File: src/rtl/buart_fifo.sv
// 8N1 UART with power-of-two RX/TX FIFOs, synchronised RX, glitch-rejecting start and sticky errors.
// Define BUART_PARITY_EN to add an even-parity bit (11-bit frame) on both directions.
module buart_fifo #(
    parameter int unsigned FREQ_MHZ      = 12,
    parameter int unsigned BAUDS         = 115200,
    parameter int unsigned RX_DEPTH_LOG2 = 3,
    parameter int unsigned TX_DEPTH_LOG2 = 3
) (
    input  logic       clk,
    input  logic       resetq,
    input  logic       rx,
    output logic       tx,
    input  logic       wr,
    input  logic [7:0] tx_data,
    input  logic       rd,
    output logic [7:0] rx_data,
    output logic       valid,
    output logic       busy,
    output logic       tx_idle,
    output logic       overrun,
    output logic       frame_err,
    output logic       parity_err,
    input  logic       clr_err
);
    localparam int unsigned Div     = FREQ_MHZ * 1000000 / BAUDS;
    localparam int unsigned Settle  = 15 * Div;
    localparam int unsigned Cw      = $clog2(Settle);
    localparam int unsigned RxDepth = 2 ** RX_DEPTH_LOG2;
    localparam int unsigned TxDepth = 2 ** TX_DEPTH_LOG2;
`ifdef BUART_PARITY_EN
    localparam int unsigned FrameBits = 11;
`else
    localparam int unsigned FrameBits = 10;
`endif
    localparam logic [Cw-1:0] DivLast    = Cw'(Div - 1);
    localparam logic [Cw-1:0] HalfLast   = Cw'(Div / 2 - 1);
    localparam logic [Cw-1:0] SettleLast = Cw'(Settle - 1);
    localparam logic [3:0]    LastBit    = 4'(FrameBits - 1);

    typedef enum logic [2:0] {RxIdle, RxStart, RxData, RxParity, RxStop} rx_state_e;
    typedef enum logic [1:0] {TxSettle, TxIdle, TxShift} tx_state_e;

    // ---------------- RX FIFO ----------------
    logic [7:0]             rx_mem_q [RxDepth];
    logic [RX_DEPTH_LOG2:0] rx_wp_q, rx_rp_q;
    logic                   rx_empty, rx_full, rx_pop, rx_wr, rx_ovf;
    logic                   rx_s1_q, rx_s2_q;
    rx_state_e              rx_state_q;
    logic [Cw-1:0]          rx_cnt_q;
    logic [2:0]             rx_bits_q;
    logic [7:0]             rx_sh_q;
    logic                   rx_pbad_q, rx_push_q, rx_ferr_q, rx_perr_q;

    assign rx_empty = (rx_wp_q == rx_rp_q);
    assign rx_full  = (rx_wp_q[RX_DEPTH_LOG2] != rx_rp_q[RX_DEPTH_LOG2]) &&
                      (rx_wp_q[RX_DEPTH_LOG2-1:0] == rx_rp_q[RX_DEPTH_LOG2-1:0]);
    assign rx_pop   = rd && !rx_empty;
    // A same-cycle read frees the slot, so a full FIFO still accepts the byte.
    assign rx_wr    = rx_push_q && (!rx_full || rd);
    assign rx_ovf   = rx_push_q && rx_full && !rd;
    assign rx_data  = rx_mem_q[rx_rp_q[RX_DEPTH_LOG2-1:0]];
    assign valid    = !rx_empty;

    always_ff @(posedge clk) begin
        if (rx_wr) rx_mem_q[rx_wp_q[RX_DEPTH_LOG2-1:0]] <= rx_sh_q;
    end

    always_ff @(posedge clk or negedge resetq) begin
        if (!resetq) begin
            rx_wp_q <= '0;
            rx_rp_q <= '0;
            rx_s1_q <= 1'b1;
            rx_s2_q <= 1'b1;
        end else begin
            rx_s1_q <= rx;
            rx_s2_q <= rx_s1_q;
            if (rx_wr)  rx_wp_q <= rx_wp_q + 1'b1;
            if (rx_pop) rx_rp_q <= rx_rp_q + 1'b1;
        end
    end

    // ---------------- RX deframer ----------------
    always_ff @(posedge clk or negedge resetq) begin
        if (!resetq) begin
            rx_state_q <= RxIdle;
            rx_cnt_q   <= '0;
            rx_bits_q  <= '0;
            rx_sh_q    <= '0;
            rx_pbad_q  <= 1'b0;
            rx_push_q  <= 1'b0;
            rx_ferr_q  <= 1'b0;
            rx_perr_q  <= 1'b0;
        end else begin
            rx_push_q <= 1'b0;
            rx_ferr_q <= 1'b0;
            rx_perr_q <= 1'b0;
            rx_cnt_q  <= rx_cnt_q + 1'b1;
            unique case (rx_state_q)
                RxIdle: begin
                    if (!rx_s2_q) begin
                        rx_state_q <= RxStart;
                        rx_cnt_q   <= '0;
                    end
                end
                RxStart: begin
                    if (rx_cnt_q == HalfLast) begin
                        rx_cnt_q   <= '0;
                        rx_bits_q  <= '0;
                        rx_pbad_q  <= 1'b0;
                        rx_state_q <= rx_s2_q ? RxIdle : RxData;
                    end
                end
                RxData: begin
                    if (rx_cnt_q == DivLast) begin
                        rx_cnt_q  <= '0;
                        rx_sh_q   <= {rx_s2_q, rx_sh_q[7:1]};
                        rx_bits_q <= rx_bits_q + 1'b1;
`ifdef BUART_PARITY_EN
                        if (rx_bits_q == 3'd7) rx_state_q <= RxParity;
`else
                        if (rx_bits_q == 3'd7) rx_state_q <= RxStop;
`endif
                    end
                end
                RxParity: begin
                    if (rx_cnt_q == DivLast) begin
                        rx_cnt_q   <= '0;
                        rx_pbad_q  <= rx_s2_q ^ (^rx_sh_q);
                        rx_state_q <= RxStop;
                    end
                end
                RxStop: begin
                    if (rx_cnt_q == DivLast) begin
                        rx_push_q  <= rx_s2_q && !rx_pbad_q;
                        rx_ferr_q  <= !rx_s2_q;
                        rx_perr_q  <= rx_pbad_q;
                        rx_state_q <= RxIdle;
                    end
                end
                default: rx_state_q <= RxIdle;
            endcase
        end
    end

    // ---------------- Sticky errors ----------------
    logic overrun_q, frame_err_q, parity_err_q;

    always_ff @(posedge clk or negedge resetq) begin
        if (!resetq) begin
            overrun_q    <= 1'b0;
            frame_err_q  <= 1'b0;
            parity_err_q <= 1'b0;
        end else if (clr_err) begin
            overrun_q    <= 1'b0;
            frame_err_q  <= 1'b0;
            parity_err_q <= 1'b0;
        end else begin
            if (rx_ovf)    overrun_q    <= 1'b1;
            if (rx_ferr_q) frame_err_q  <= 1'b1;
            if (rx_perr_q) parity_err_q <= 1'b1;
        end
    end

    assign overrun   = overrun_q;
    assign frame_err = frame_err_q;
`ifdef BUART_PARITY_EN
    assign parity_err = parity_err_q;
`else
    assign parity_err = 1'b0;
`endif

    // ---------------- TX FIFO ----------------
    logic [7:0]             tx_mem_q [TxDepth];
    logic [TX_DEPTH_LOG2:0] tx_wp_q, tx_rp_q;
    logic                   tx_empty, tx_full, tx_wr, tx_pop, tx_bit_end, tx_last;
    logic [7:0]             tx_head;
    logic [FrameBits-1:0]   tx_frame, tx_sh_q;
    tx_state_e              tx_state_q;
    logic [Cw-1:0]          tx_cnt_q;
    logic [3:0]             tx_bits_q;

    assign tx_empty = (tx_wp_q == tx_rp_q);
    assign tx_full  = (tx_wp_q[TX_DEPTH_LOG2] != tx_rp_q[TX_DEPTH_LOG2]) &&
                      (tx_wp_q[TX_DEPTH_LOG2-1:0] == tx_rp_q[TX_DEPTH_LOG2-1:0]);
    assign tx_wr    = wr && !tx_full;
    assign tx_head  = tx_mem_q[tx_rp_q[TX_DEPTH_LOG2-1:0]];
`ifdef BUART_PARITY_EN
    assign tx_frame = {1'b1, ^tx_head, tx_head, 1'b0};
`else
    assign tx_frame = {1'b1, tx_head, 1'b0};
`endif
    assign tx_bit_end = (tx_cnt_q == DivLast);
    assign tx_last    = tx_bit_end && (tx_bits_q == LastBit);
    // Reloading on the stop-bit's final cycle keeps consecutive frames gap-free.
    assign tx_pop     = !tx_empty &&
                        ((tx_state_q == TxIdle) || ((tx_state_q == TxShift) && tx_last));
    assign busy       = tx_full;
    assign tx_idle    = (tx_state_q == TxIdle) && tx_empty;
    assign tx         = tx_sh_q[0];

    always_ff @(posedge clk) begin
        if (tx_wr) tx_mem_q[tx_wp_q[TX_DEPTH_LOG2-1:0]] <= tx_data;
    end

    always_ff @(posedge clk or negedge resetq) begin
        if (!resetq) begin
            tx_wp_q <= '0;
            tx_rp_q <= '0;
        end else begin
            if (tx_wr)  tx_wp_q <= tx_wp_q + 1'b1;
            if (tx_pop) tx_rp_q <= tx_rp_q + 1'b1;
        end
    end

    always_ff @(posedge clk or negedge resetq) begin
        if (!resetq) begin
            tx_state_q <= TxSettle;
            tx_cnt_q   <= '0;
            tx_bits_q  <= '0;
            tx_sh_q    <= '1;
        end else begin
            unique case (tx_state_q)
                TxSettle: begin
                    tx_cnt_q <= tx_cnt_q + 1'b1;
                    if (tx_cnt_q == SettleLast) begin
                        tx_cnt_q   <= '0;
                        tx_state_q <= TxIdle;
                    end
                end
                TxIdle: begin
                    if (tx_pop) begin
                        tx_sh_q    <= tx_frame;
                        tx_cnt_q   <= '0;
                        tx_bits_q  <= '0;
                        tx_state_q <= TxShift;
                    end
                end
                TxShift: begin
                    tx_cnt_q <= tx_cnt_q + 1'b1;
                    if (tx_bit_end) begin
                        tx_cnt_q  <= '0;
                        tx_bits_q <= tx_bits_q + 1'b1;
                        tx_sh_q   <= {1'b1, tx_sh_q[FrameBits-1:1]};
                        if (tx_last) begin
                            tx_bits_q <= '0;
                            if (tx_pop) tx_sh_q    <= tx_frame;
                            else        tx_state_q <= TxIdle;
                        end
                    end
                end
                default: tx_state_q <= TxIdle;
            endcase
        end
    end
endmodule

File: config.mk
export PLATFORM = ihp-sg13g2
export DESIGN_NAME = buart_fifo
export DESIGN_NICKNAME = d
export VERILOG_FILES = /design/src/rtl/buart_fifo.sv
export SDC_FILE = /design/constraint.sdc
export NUM_CORES = 1
export LEC_CHECK = 0
export BUFFER_PORTS_ARGS = -buffer_cell sg13g2_buf_4
export CAP_MARGIN = 10
export CELL_PAD_IN_SITES_DETAIL_PLACEMENT = 1
export CELL_PAD_IN_SITES_GLOBAL_PLACEMENT = 2
export CORE_MARGIN = 24
export CORE_UTILIZATION = 40
export CTS_BUF_LIST = sg13g2_buf_16
export CTS_CLUSTER_DIAMETER = 200
export DETAILED_ROUTE_END_ITERATION = 12
export PLACE_DENSITY_LB_ADDON = 0.1
export SETUP_SLACK_MARGIN = 0.15
export SLEW_MARGIN = 20
export SYNTH_ARGS = -nofsm -noshare
export SYNTH_HDL_FRONTEND = slang
export SYNTH_SLANG_ARGS = --single-unit
File: constraint.sdc
create_clock -name clk -period 1.9 [get_ports clk]
set_clock_uncertainty 0.15 [all_clocks]
set_input_delay 0.095 -clock clk [delete_from_list [all_inputs] [get_ports clk]]
set_output_delay 0.095 -clock clk [all_outputs]
set_load 0.02 [all_outputs]
==> Word level (Yosys, flattened, before mapping) <==
Memories as Yosys holds them, arrays and structs flattened.
Index checks and enable logic that the tools add are counted.
{ "word_totals": {"ff_bits": 75, "mem_bits_rw": 128, "in_bits": 14, "output_inout_bits": 15, "elab_cells": 146, "n_memories": 2} }
{ "op_classes": {"add_sub_neg": 8, "n_eq_ne": 29, "muxes": 49, "n_bitwise": 1, "n_reduce_logical": 38} }
{ "memory_table": {"columns": ["name", "depth", "width", "read_ports", "rd_ports_with_merged_regs", "write_ports", "line", "rtl"], "rows": [
  ["rx_mem_q", 8, 8, 1, 0, 1, "44", "logic [7:0] rx_mem_q [RxDepth];"],
  ["tx_mem_q", 8, 8, 1, 0, 1, "173", "logic [7:0] tx_mem_q [TxDepth];"]
]} }
{ "ops": {"columns": ["cell", "n"], "rows": [
  ["11-bit two-way mux", 6],
  ["11-bit one-hot mux with 3 select lines", 2],
  ["3-bit two-way mux", 8],
  ["11-bit by 1-bit adder with 11-bit output, second input constant", 2],
  ["11-bit by 7-bit == test with 1-bit output, second input constant", 2],
  ["2-bit inequality test, second input constant", 11],
  ["4-bit by 1-bit adder with 4-bit output, second input constant", 5],
  ["10-bit two-way mux", 2],
  ["10-bit one-hot mux with 2 select lines", 1],
  ["9-bit two-way mux", 2],
  ["3-bit one-hot mux with 5 select lines", 1],
  ["1-bit two-way mux", 14],
  ["1-bit logical AND", 12],
  ["2-bit two-way mux", 6],
  ["4-bit two-way mux", 3],
  ["11-bit == test, second input constant", 1],
  ["11-bit by 6-bit == test with 1-bit output, second input constant", 1],
  ["2-bit nonzero test", 5],
  ["3-bit AND reduction", 3],
  ["4-bit == test", 2],
  ["4-bit one-hot mux with 2 select lines", 1],
  ["8-bit parity", 1],
  ["1-bit logical NOT", 7],
  ["3-bit by 2-bit == test with 1-bit output, second input constant", 2],
  ["20 further kinds", 25]
]} }

==> Longest topological paths before layout <==
Gate-level depths: netlist of run 1.
{ "logic_depth": {"word_depth": 9, "mapped_depth": 9, "ltp_nobuf": 6} }

==> Worst setup path before layout of run 1 <==
No wires, ideal clock.
{ "synth_timing": {"kind": "register -> register", "from": "register rx_rp_q[0]", "to": "memory rx_mem_q[3][0]", "setup_ns": 0.122, "t_arrival_ns": 1.249, "required_time_ns": 1.628, "setup_slack_ns": 0.379, "path_stages_with_launch": 9, "path_buffers": 2, "synth_period_minus_slack_ns": 1.521, "path_cell_list": "dfrbpq_1 -> buf_2 -> xnor2_1 -> and3_1 -> a21oi_1 -> nand2_1 -> or2_1 -> buf_1 -> mux2_1"} }
{ "synth_between": {"elab_chain_len": 7} }
{ "synth_lines": {"columns": ["item", "line", "rtl"], "rows": [
  ["from (decl)", "45", "logic [RX_DEPTH_LOG2:0] rx_wp_q, rx_rp_q;"],
  ["from (signal assigned)", "78", "if (rx_pop) rx_rp_q <= rx_rp_q + 1'b1;"],
  ["3-bit == test", "56", "(rx_wp_q[RX_DEPTH_LOG2-1:0] == rx_rp_q[RX_DEPTH_LOG2-1:0]);"],
  ["1-bit logical AND", "55", "assign rx_full = (rx_wp_q[RX_DEPTH_LOG2] != rx_rp_q[RX_DEPTH_LOG2]) &&"],
  ["1-bit logical NOT", "59", "assign rx_wr = rx_push_q && (!rx_full || rd);"],
  ["1-bit logical OR", "59", null],
  ["1-bit logical AND", "59", null],
  ["1-bit two-way mux", "65", "if (rx_wr) rx_mem_q[rx_wp_q[RX_DEPTH_LOG2-1:0]] <= rx_sh_q;"],
  ["1-bit two-way mux (implied by the code)", "65", null],
  ["to (decl)", "44", null]
]} }
No other way between the ends.

==> Worst setup path in the final report of run 1 <==
{ "layout_timing": {"from": "register tx_rp_q[0]", "to": "register tx_sh_q[6]"} }
{ "layout_between": {"elab_chain_len": 7, "word_cells_on_any_way": 11, "cone_classes": "eq/ne: 2; mux: 5; reduce/logical: 3; memory: 1"} }
{ "layout_lines": {"columns": ["item", "line", "rtl"], "rows": [
  ["from (decl)", "174", "logic [TX_DEPTH_LOG2:0] tx_wp_q, tx_rp_q;"],
  ["from (signal assigned)", "211", "if (tx_pop) tx_rp_q <= tx_rp_q + 1'b1;"],
  ["parallel branches: the longest is 7 deep, another holds memory read 8 x 8 bit", null, null],
  ["to (signal assigned)", "232", "tx_sh_q <= tx_frame;"],
  ["to (signal assigned)", "243", "tx_sh_q <= {1'b1, tx_sh_q[FrameBits-1:1]};"],
  ["to (signal assigned)", "246", "if (tx_pop) tx_sh_q <= tx_frame;"],
  ["to (decl)", "177", "logic [FrameBits-1:0] tx_frame, tx_sh_q;"]
]} }
Parallel ways; which one is timed is not known. The select of a mux whose other input is x is not followed.
A chain may end at the register's enable or synchronous reset.

==> results of run 1 <==
-- flip-flops by register name, indices dropped and copies added (netlist names), 2 cells and up --
register    cells
rx_mem_q       64
tx_mem_q       64
rx_cnt_q       11
tx_cnt_q       11
tx_sh_q         9
rx_sh_q         8
rx_rp_q         4
rx_wp_q         4
tx_bits_q       4
tx_rp_q         4
tx_wp_q         4
rx_bits_q       3
rx_state_q      3
tx_state_q      2
-- timing repair --
item	4_1_cts	5_1_grt
pin swaps	2	1
setup endpoints to repair	10	42
hold buffers	14	0
endpoints found under the hold margin	75	0
resized for setup	3	5
setup buffers	2	3
-- stage by stage --
| stage | setup slack [ns] | instance area, µm² |
|---|---|---|
| 4_1_cts | 0.1760 | 20390 |
| 2_1_floorplan | 0.3787 | 18250 |
| 5_1_grt | 0.1331 | 20440 |
| 3_3_place_gp | 0.1968 | 18590 |
| 3_5_place_dp | 0.08942 | 18590 |
| 6_report | 0.2317 | 20440 |
-- synthesized netlist by cell type, drive strengths merged --
cell type and instances:
nand3 21, or2 3, and2 9, inv 22
dfrbpq 202, buf 73, xnor2 29, nand3b 3
a21o 5, nor2 42, nor4 5, nand2b 15
a221oi 1, and4 1, mux2 146, nand2 39
nor2b 5, nor3 10, or4 2, and3 6
or3 4, a21oi 23, a22oi 12, xor2 16
tiehi 1, o21ai 30, mux4 32, tielo 1
nand4 10
-- kinds of logic (layout without fill, tap and decap cells) --
| family | count (synthesis) | count (layout) | synth area share, % |
|---|---|---|---|
| muxes | 178 | 178 | 22.33 |
| AOI/OAI and AO/OA | 71 | 71 | 3.977 |
| DFF | 202 | 202 | 57.12 |
| other | 2 | 129 | 0.08379 |
| xor gates and xnor gates | 45 | 45 | 3.771 |
| buffers and inverters | 95 | 166 | 3.812 |
| and+or+nand+nor | 175 | 175 | 8.903 |
-- final cells by class --
class / count / share of cell area, %
clock buffer: 34 / 7.546
timing repair buffer: 110 / 5.726
multi-input combinational: 469 / 33.15
tie: 129 / 4.581
inverter: 22 / 0.5859
sequential: 202 / 48.42
-- layer usage --
| metal | global-route usage, % | vias up | routed length [µm] |
|---|---|---|---|
| Metal3 | 9.140 | 38 | 12360 |
| Metal1 | - | 3150 | - |
| Metal4 | 0 | 0 | 171 |
| Metal2 | 16.47 | 2798 | 17740 |
| Metal5 | 0 | - | 0 |
-- worst max path at each step --
stage / cells after the start / startpoint / slack, ns / end
after global routing: 8 / tx_cnt_q[1]$_DFFE_PN0P_ / 0.13 / tx_rp_q[3]$_DFFE_PN0P_
final: 6 / tx_rp_q[0]$_DFFE_PN0P_ / 0.23 / tx_sh_q[6]$_DFFE_PN1P_
after detailed placement: 7 / tx_rp_q[2]$_DFFE_PN0P_ / 0.09 / tx_cnt_q[1]$_DFFE_PN0P_
after floorplan: 8 / rx_rp_q[0]$_DFFE_PN0P_ / 0.38 / rx_mem_q[3][0]$_DFFE_PP_
after global placement: 6 / tx_cnt_q[1]$_DFFE_PN0P_ / 0.20 / tx_rp_q[3]$_DFFE_PN0P_
after CTS: 6 / rx_rp_q[1]$_DFFE_PN0P_ / 0.18 / rx_mem_q[3][6]$_DFFE_PP_
-- power groups by stage --
stage / Sequential [mW] / Clock [mW] / Combinational, mW
floorplan: 7.17 / 0 / 1.67
global route: 7.40 / 4.10 / 2.12
CTS: 7.33 / 3.93 / 1.98
global placement: 7.33 / 0 / 1.92
finish: 7.32 / 3.89 / 1.97
detailed placement: 7.37 / 0 / 1.94
-- worst max-delay path, delay by kind of cell (launching register included) --
kind | cells | cell delay [ns]
buf+inv | 2 | 0.60
flops | 1 | 0.23
simple gates | 1 | 0.09
mux | 1 | 0.27
compound gates | 2 | 0.19
==> results list, run 1 <==
- Portion of the post-synthesis area used by sequential elements: 57.12%
* Crit-path max FO: 8
* Share of power burned in registers: 55.6%
- End of the worst hold path: rx_s2_q$_DFF_PN1_
- Fill cells in the final layout number 2597.
* Cell Chain, Critical Path: buf_1 -> buf_1 -> mux4_1 -> o21ai_1 -> nand2_1 -> a22oi_1
- TNS Setup: 0 ns
- Synth warn: 1
- After clock tree synthesis, the clock-pin slew on the worst setup and hold paths is 0.02 ns.
- Vertical extent of the die: 256.1 µm
- TritonCTS clock tree: done
- The area growth from synthesis to layout is 17.98%.
- Number of vias in the routed layout: 5986
- The number of clock buffers added by TritonCTS is 31.
* Setup repair after global routing missed its margin: true
- Maximum clock frequency: 599.4 MHz
- The finished layout holds 966 standard cells, fillers aside.
- Int Power: 10.78 mW
- Number of storage elements in the synthesis netlist: 202
* Clock group share of total power: 29.5%
- Part of the total power dissipated in combinational logic: 14.9%
- Maximum ir drop on the vdd rail: 10020 µV
* DRC violation count after routing: 0
- The number of different library cells used by synthesis comes to 32.
* Synth area leaders: dfrbpq_1 57%, mux2_1 15%, mux4_1 7.0%, buf_1 2.8%, xnor2_1 2.4%
* Average instance area after synthesis: 22.56 µm²
* Max-cap violations: 0
- Detailed Place HPWL: 21790 µm
- Total congestion overflow after global routing: 0
- The library cell used most frequently in the layout, excluding fill and tap cells, is dfrbpq_1.
- The worst register-to-register path has a depth of 6.
* Worst setup path category: reg -> reg
- The first detailed-routing pass ran for 4 iterations.
- Row count: 54
* Critical path data arrival time: 1.64 ns
- Static Leak: 1434 nW
- Worst max-slew margin expressed relative to the limit: 83.02%
- Cell Pwr Density: 644.3 nW/µm²
- Last weighted congestion value of the routability-driven placer: 0.4808
- Worst Hold Depth: 0
- The final count of hold timing violations is 0.
* Synth Instances: 768
- Pin count of the biggest net entering global routing: 9
- The floorplan step set the die width to 256.1 µm.
* Cell area after synthesis: 17320 µm²
- Multi-input logic area: 6775 µm²
- Across all register-to-register paths, the minimum setup slack is 0.23 ns.
- Most frequent cells in the layout: 202 x dfrbpq_1, 146 x mux2_1, 128 x tiehi, 51 x buf_1, 42 x nor2_1
- The number of global-route vias before repair was 6749.
- 29 I/O pins were placed.
- The synthesized design spends more area on one cell type than any other, namely dfrbpq_1.
- For this block, the routed nets add up to 30280 µm of wire.
- Master cell of the clock root buffer: buf_16
* Core box area: 42420 µm²
- The startpoint identified for the worst register-to-register timing path is tx_rp_q[0]$_DFFE_PN0P_.
- Number of endpoints failing setup at the final stage: 0
- Startpoint of the most critical hold path: rx_s1_q$_DFF_PN1_
- The sequential cells in the finished layout cover a total of 9896 µm².
* Vias per std cell: 6.197
- The die covers 65590 µm².
- Period utilization: 87.81%
- Fraction of final layout cells sized beyond drive strength 1: 8.903%
- Worst-margin pin slew: 0.4257 ns
- STA classifies the critical path endpoint as a flip-flop.
- Final period demand of the worst path: 1.668 ns
- Remaining antenna violation count: 0
- Antenna fix cells: 0
- STA puts the critical path data required time at 1.87 ns.
* Most prevalent standard cell on the critical path: buf_1
* Class of the tightest hold or removal check: reg -> reg
* Number of DRC markers after the initial detailed-route iteration: 228
- The count of final max-slew check failures came to 0.
* Critical register-to-register path endpoint: tx_sh_q[6]$_DFFE_PN1P_
* Well-Tap Cells: 0
* Largest stage delay on the critical path: 0.37 ns
- H-Tree Level Count: 2
* Total power: 13.17 mW
* Starting utilization of the core area: 40.83%
- Hold is met by 0.04272 ns.
- After the last flow step, the layout net total stands at 979.
- Kind of start point of the critical path: flip-flop
- The longest clock path from root to sink contains 3 buffers.
- Global routing used 6.207% of the available tracks across all layers.
- Wirelength per Cell: 31.34 µm
- The number of max-fanout violations in the final report came to 0.
- The number of placed instances, taps included, is 913.
- At the later pin of the worst-skew pair, clock insertion delay measures 0.25 ns.
- Clock sinks: 202
- The flow ran to the end, and the final reports show no timing, DRC or antenna violations.
- The first global-routing pass estimated 47800 µm of wire.
- Share of Yosys cell area claimed by the top area cell type: 57.12%
- Count of buffers inserted at the top-level ports: 27
- The slowest stage of the critical path is the buf_1 cell.
- Antenna violations before repair: 0
- Net switching is 18.14% of the power.
- Utilization after layout: 48.18%
- For this design the total switching power over the nets is 2.389 mW.
Note: power is estimated with default switching activity, not from simulation.
==> inputs of run 2 (changes only) <==
BUFFER_PORTS_ARGS = default   (was -buffer_cell sg13g2_buf_4)
DONT_BUFFER_PORTS = 1   (was default)
PLACE_DENSITY_LB_ADDON = 0.25   (was 0.1)
==> run 2 against run 1 <==
Against the previous run:
- the run now ends with max-fanout violations unresolved
- worst hold slack better by 0.0018 ns
- sequential power barely moved
- design area shrank 2.1%
- highest routed layer unchanged
- critical path type unchanged
- sequential share of layout area grew 1.0 points
- wire length fell by 6.5%
- critical path depth grew 3
- cell count down 3.6%
==> results list, run 2 (synthesis gave the netlist of run 1 again) <==
- The later pin in the worst-skew pair is clocked with a latency of 0.25 ns.
- The critical path goes through nand3_1 -> buf_4 -> nor4_2 -> buf_1 -> and3_1 -> nor2_1 -> buf_1 -> nor3_1 -> a21o_1.
- The worst register-to-register path begins at tx_cnt_q[0]$_DFFE_PN0P_.
* Worst Reg2Reg Path Length in Cells: 9
* Area grow syn2layout: 15.55%
- Clock-pin slew of the registers on the worst-case setup and hold paths: 0.03 ns
- Cells fill 47.19% of the core in the end.
- The worst hold path terminates at rx_s2_q$_DFF_PN1_.
* Crit path depth: 9
- 1st-pass router iterations: 4
- The initial utilization of the core area, before any placement, comes to 40.83%.
* Clock buffer count from CTS: 31
- After floorplanning, the core was divided into 54 placement rows.
* Most prevalent standard cell on the critical path: buf_1
- Based on the critical path, the design can be clocked at up to 628.7 MHz.
- Kind of start point of the critical path: flip-flop
- Buffers placed on the I/O ports in this run total 0.
- After detailed placement, the total cell area comes to 18130 µm².
- DRC violation count after routing: 0
- Routability-driven placement finished with a final weighted congestion of 0.4731.
- Wire length of the first global-routing pass: 44940 µm
- The critical path contains buffers and inverters numbering 3 combined.
- Worst max-slew margin expressed relative to the limit: 84.38%
* Endpoint required time on the critical path: 1.88 ns
* Period utilization: 83.71%
* Largest stage delay on the critical path: 0.21 ns
- In the layout the commonest cells are 201 x dfrbpq_1, 146 x mux2_1, 128 x tiehi, 42 x nor2_1, 42 x buf_1.
- Pin count of the biggest net entering global routing: 75
- The number of global-route vias before repair came to 6400.
- Kind of cell with the highest combined delay on the critical path: simple AND/OR/NAND/NOR gates
* I/O pin cnt: 29
* Non-Filler Cell Area, Final: 20020 µm²
* Antenna fix cells: 0
- Worst Setup Slack, final: 0.3095 ns
* Final period demand of the worst path: 1.591 ns
- Global routing used 5.743% of the available tracks.
- The library cell used most frequently in the layout, excluding fill and tap cells, is dfrbpq_1.
* Number of DRC markers after the initial detailed-route iteration: 197
* Worst setup path category: reg -> reg
* Capturing element type of the critical path: flip-flop
- Core box area: 42420 µm²
- Summed over all layers, the global routing overflow is 0.
* Die X: 256.1 µm
- Static Leak: 1462 nW
- No sink is reached through more buffers than the 3 on the longest clock path.
- Setup repair after global routing left no endpoint under its margin.
* Master cell of the clock root buffer: buf_16
- Layout fillers: 2586
- Failing checks: max-fanout violations
* Well-Tap Cells: 0
* Final number of hold-violating endpoints: 0
* Critical register-to-register path endpoint: tx_sh_q[8]$_DFFE_PN1P_
- Power spread over the standard cell area amounts to 652.9 nW/µm².
- The slowest stage of the critical path is the dfrbpq_1 cell.
* Vias per std cell: 6.189
* Max-cap violations: 0
- The count of final max-slew check failures is 0.
- The run finished, with violations left.
* Number of max-fanout violations in the final report: 1
* Maximum ir drop on the vdd rail: 6404 µV
- Remaining antenna violation count: 0
- TNS Setup: 0 ns
* Critical path data arrival time: 1.57 ns
- Of the cells placed in the final design, the portion with a size suffix greater than 1 is 6.445%.
* Minimum setup slack among reg-to-reg paths: 0.31 ns
* TritonCTS clock tree: done
* Number of vias in the routed layout: 5762
* Die ar.: 65590 µm²
- Class of the tightest hold or removal check: reg -> reg
- Worst-margin pin slew: 0.3916 ns
* Antenna violations before repair: 0
- Summed over all layers, the routed wires come to 28320 µm.
- Startpoint of the most critical hold path: rx_s1_q$_DFF_PN1_
- In the final design database the tool counted 944 nets.
- The H-tree generated during clock tree synthesis spans 2 levels.
- Before CTS, the worst setup slack after placement is 0.2285 ns.
- Vertical extent of the die: 256.1 µm
* Crit-path max FO: 8
- Counting instances, the worst hold path has a depth of 0.
- The HPWL after detailed placement is 20500 µm.
- Wirelength per Cell: 30.41 µm
* Number of endpoints failing setup at the final stage: 0
- The clock net in this run drives a total of 202 sinks.
[run 2: how the worst max path moves through the flow]
stage	start	slack, ns	to
6_report	tx_cnt_q[0]$_DFFE_PN0P_	0.31	tx_sh_q[8]$_DFFE_PN1P_
5_1_grt	tx_wp_q[1]$_DFFE_PN0P_	0.16	tx_sh_q[4]$_DFFE_PN1P_
4_1_cts	rx_rp_q[0]$_DFFE_PN0P_	0.18	rx_data[0]
3_5_place_dp	tx_cnt_q[5]$_DFFE_PN0P_	0.23	tx_rp_q[2]$_DFFE_PN0P_
3_3_place_gp	tx_cnt_q[5]$_DFFE_PN0P_	0.25	tx_rp_q[3]$_DFFE_PN0P_
2_1_floorplan	rx_rp_q[0]$_DFFE_PN0P_	0.38	rx_mem_q[3][0]$_DFFE_PP_
[run 2: what timing repair did]
item                                    in CTS  in global routing
gates resized for setup                      1                  9
endpoints found under the setup margin       1                 51
pin swaps                                    0                  1
setup buffers                                0                  4
gates cloned                                 0                  0
hold buffers                                13                  2
hold endpoints to repair                   149                 74
[run 2: area by class of cell]
cell class | count | area (µm²) | area share (%)
flip-flops and latches | 202 | 9898 | 49.44
multi-input cells | 469 | 6775 | 33.84
clock buffers | 34 | 1542 | 7.704
tie cells | 129 | 936.2 | 4.677
repair buffers | 75 | 747.5 | 3.734
inverters | 22 | 119.8 | 0.5982
[run 2: power by group]
group / switching (mW) / total (mW) / internal (mW)
clock network: 1.26 / 3.86 / 2.60
registers: 0.382 / 7.32 / 6.93
logic: 0.672 / 1.89 / 1.22
total: 2.32 / 13.1 / 10.8
[run 2: per-layer routing]
metal | vias up | GRT usage, % | wire length [µm] | share of wire (%)
Metal1 | 3069 | - | - | -
Metal4 | 0 | 0 | 168 | 0.59
Metal3 | 26 | 8.780 | 12010 | 42
Metal5 | - | 0 | 0 | 0
Metal2 | 2667 | 14.82 | 16140 | 57
[run 2: stage by stage]
step,hold slack (ns),total power [mW],cells
global placement,-0.0007423,9.142,878
detailed placement,0.0005849,9.228,878
finish,0.04448,13.07,931
floorplan,-0.004162,8.838,895
global route,0.05362,13.52,931
CTS,-0.1522,13.13,925
==> inputs of run 3 (changes only) <==
ABC_AREA = 1   (was default)
clock period = 1.65 ns   (was 1.9 ns; I/O delays follow)
==> run 3 against run 2 <==
Against the previous run:
- the run ends with negative hold slack unresolved
- area after synthesis grew 5.4%
- combinational power grew 36%
- clock power grew 16%
- wire length grew 25%
- non-clock buffer count grew 88
- clock-buffer cell count is the same
- setup slack lost 0.18 ns
- critical path type is now reg -> out
==> results list, run 3 <==
* Status: complete, but fails checks
* Failing checks: negative hold slack
* Cell Chain, Critical Path: buf_8 -> mux2_1 -> a221oi_1 -> nor2_1 -> buf_2
- Synthesis produced 1169 cells.
* Vertical extent of the die: 261.6 µm
* Final count of pins violating max slew: 0
- Detailed placement finished with a half-perimeter wire length of 25730 µm.
- Wire length of the first global-routing pass: 55980 µm
- Worst Reg2Reg Path Length in Cells: 11
- Clock latency on the worst-skew pair, taken at its later pin, is 0.25 ns.
- Across all hold checks on the routed design, the worst slack comes to -0.2030 ns.
- In the routed design, unresolved DRC markers number 0.
- Number of global-route vias before repair: 8615
- Number of buffers and inverters on the critical path: 2
- Die ar.: 68460 µm²
- Clock sinks: 202
- Cell Pwr Density: 697.3 nW/µm²
- Relative to the synthesized area, the layout overhead comes to 19.41%.
- Counting buffers and inverters, the worst setup path is 5 cells deep.
* Portion of the post-synthesis area used by sequential elements: 54.20%
- Switching power summed over all nets: 3.291 mW
- Hold repair after CTS inserted 12 buffers.
- Count of buffers inserted at the top-level ports: 0
* Metal3 WL: 15450 µm
* Number of distinct standard cells referenced by the synthesized netlist: 31
- Sequential cells account for 53.6% of the total power.
* Number of DRC markers after the initial detailed-route iteration: 343
* Share of Yosys cell area claimed by the top area cell type: 54.20%
* Top cell types by occurrence after synthesis: 269 x nand2_1, 202 x dfrbpq_1, 150 x o21ai_1
- The post-route netlist has 12.09% of its cells at a drive strength greater than 1.
- On the critical path, the stage with the largest delay is an instance of a221oi_1.
- The congestion estimate from routability-driven global placement came to 0.4711.
* Top_reg_cell synth: dfrbpq_1
- Most instantiated library cell after synthesis: nand2_1
- The worst setup path is of the reg -> out kind.
- Well-Tap Cells: 0
* Remaining antenna violation count: 0
- Average instance area after synthesis: 15.62 µm²
- Starting utilization of the core area: 41.11%
* Clock-pin slew of the registers on the worst-case setup and hold paths: 0.02 ns
* Final number of hold-violating endpoints: 74
- In the post-synthesis netlist, the biggest area contributors are dfrbpq_1 54%, nand2_1 11%, o21ai_1 7.5%, nand3_1 4.2%, inv_1 3.2%.
- Number of max-fanout violations in the final report: 0
- Kind of cell with the highest combined delay on the critical path: compound AO/OA/AOI/OAI gates
- STA puts the critical path data arrival time at 1.29 ns.
- For the pin with the worst max-slew slack, the measured transition is 0.3151 ns.
* Final period demand of the worst path: 1.522 ns
- Vias per std cell: 5.609
- The repair_antennas step left the layout with diodes totalling 0.
- Minimum setup slack among reg-to-reg paths: 0.15 ns
- Class of the tightest hold or removal check: in -> async
- Setup repair after global routing missed its margin: true
* Utilization after layout: 49.09%
* Antenna violations before repair: 0
* Critical register-to-register path endpoint: rx_mem_q[6][5]$_DFFE_PP_
- Internal power comes to 11.91 mW.
- The largest single stage delay on the critical path is 0.28 ns.
* Maximum ir drop on the vdd rail: 21680 µV
- Measured against its own limit, the worst slew margin works out to 87.43%.
- Crit-path max FO: 6
- Die X: 261.6 µm
- Layout net count: 1444
* H-Tree Level Count: 2
- Period utilization: 92.23%
- The share of total power dissipated in combinational logic is 16.9%.
* Most frequent standard cell in the layout excluding fill and tap cells: nand2_1
* CTS Buffer Depth: 3
- The synthesized design spends more area on one cell type than any other, namely dfrbpq_1.
- Wirelength per Cell: 24.73 µm
- Net switching is 21.65% of the power.
- Static Leak: 1398 nW
- Across the run, the number of max-cap violations was 0.
- Maximum clock frequency: 657.1 MHz
* DR WL Metal4: 152 µm
- TNS Setup: 0 ns
- Global routing used 6.738% of the available tracks.
* Metal2 wire length: 19780 µm
- Clock buffer count from CTS: 31
- Row count: 55
- Beginning of the worst register-to-register path: rx_rp_q[0]$_DFFE_PN0P_
- Pin count of the biggest net entering global routing: 75
- At the worst endpoint, the required time is 1.42 ns.
- Setup violations remaining at the end of the flow were counted as 0.
* TritonCTS clock tree: done
- STA classifies the critical path endpoint as an output pin.
* Number of vias in the routed layout: 8026
- I/O pin cnt: 29
* Final routed wirelength across all metal layers: 35380 µm
* Clock group share of total power: 29.6%
- Core box area: 44410 µm²
* Number of storage elements in the synthesis netlist: 202
* Master cell of the clock root buffer: buf_16
- Total congestion overflow after global routing: 0
- Synth warn: 1
* Most frequent cells in the layout: 255 x nand2_1, 196 x dfrbpq_1, 150 x o21ai_1, 128 x tiehi, 104 x inv_1
- After synthesis the cells add up to 18260 µm².
* Kind of start point of the critical path: flip-flop
- The first TritonRoute pass finished after 4 iterations.
run 3: changes by cell type after synthesis, sizes merged, moves of 8 or more:
cell | previous run | this run
o21ai | 30 | 150
nand3 | 21 | 85
mux2 | 146 | 7
nand2 | 39 | 294
nor3 | 10 | 25
nor2 | 42 | 84
mux4 | 32 | 0
inv | 22 | 114
nand4 | 10 | 2
a21oi | 23 | 48
buf | 73 | 62
a221oi | 1 | 12
run 3: kinds of logic (layout without fill, tap and decap cells):
family | after synthesis | after routing | synth area share [%]
AND/OR/NAND/NOR | 523 | 523 | 23.04
AO/OA/AOI/OAI | 224 | 224 | 11.68
flip-flops | 202 | 202 | 54.20
buffers and inverters | 176 | 311 | 7.523
XOR/XNOR | 35 | 35 | 2.783
multiplexers | 7 | 7 | 0.6957
other | 2 | 129 | 0.07951
run 3: stage by stage:
stage / power (mW) / instance area [µm²] / hold slack (ns) / setup slack (ns) / std cells
2_1_floorplan: 9.658 / 19180 / -0.01666 / 0.3336 / 1296
3_3_place_gp: 10.34 / 19190 / -0.01100 / 0.1534 / 1327
3_5_place_dp: 10.39 / 19190 / -0.01011 / 0.09424 / 1327
4_1_cts: 15.09 / 21130 / -0.1668 / 0.1121 / 1381
5_1_grt: 15.85 / 21800 / -0.1926 / 0.05151 / 1431
6_report: 15.20 / 21800 / -0.2030 / 0.1281 / 1431
run 3: how the worst max path moves through the flow:
stage	from	endpoint	slack, ns
finish	rx_rp_q[0]$_DFFE_PN0P_	rx_data[7]	0.13
global route	rx_rp_q[0]$_DFFE_PN0P_	rx_mem_q[6][2]$_DFFE_PP_	0.05
CTS	rx_rp_q[0]$_DFFE_PN0P_	rx_data[7]	0.11
detailed placement	tx_cnt_q[5]$_DFFE_PN0P_	tx_bits_q[2]$_DFFE_PN0P_	0.09
global placement	tx_cnt_q[5]$_DFFE_PN0P_	tx_bits_q[1]$_DFFE_PN0P_	0.15
floorplan	tx_rp_q[0]$_DFFE_PN0P_	tx_rp_q[0]$_DFFE_PN0P_	0.33
run 3: worst register-to-register path, stage delays in order, from the launching register on:
cell and delay, ns:
dfrbpq_2 0.23, buf_1 0.11, buf_2 0.08, xor2_1 0.11, nor3_2 0.06, nand2_1 0.05
nand2_2 0.10, nor2b_2 0.11, buf_8 0.12, nand2_2 0.15, nand2_1 0.07, nand2_1 0.05
run 3: what timing repair did:
| action | 4_1_cts | 5_1_grt |
|---|---|---|
| pin swaps | 11 | 23 |
| hold endpoints to repair | 149 | 74 |
| resized for setup | 32 | 73 |
| setup endpoints to repair | 44 | 154 |
| setup buffers | 8 | 50 |
run 3: cell type report:
cell class,instances,area (µm²)
clock buffers,34,1542
fillers,3037,22610
inverters,114,653.2
multi-input cells,789,7078
flip-flops and latches,202,9907
tie cells,129,936.2
repair buffers,163,1684
run 3: power by group through the flow:
stage                     registers [mW]  clock network (mW)  logic, mW
after global routing                8.22                4.74       2.90
final                               8.14                4.49       2.57
after CTS                           8.15                4.55       2.40
after detailed placement            8.19                   0       2.20
after global placement              8.18                   0       2.16
after floorplan                     8.06                   0       1.60
run 3: layer usage:
metal | global-route usage, % | share of wire (%) | vias to the layer above
Metal2 | 16.63 | 56 | 3645
Metal1 | - | - | 4342
Metal3 | 10.90 | 44 | 39
Metal4 | 0 | 0.43 | 0
Metal5 | 0 | 0 | -
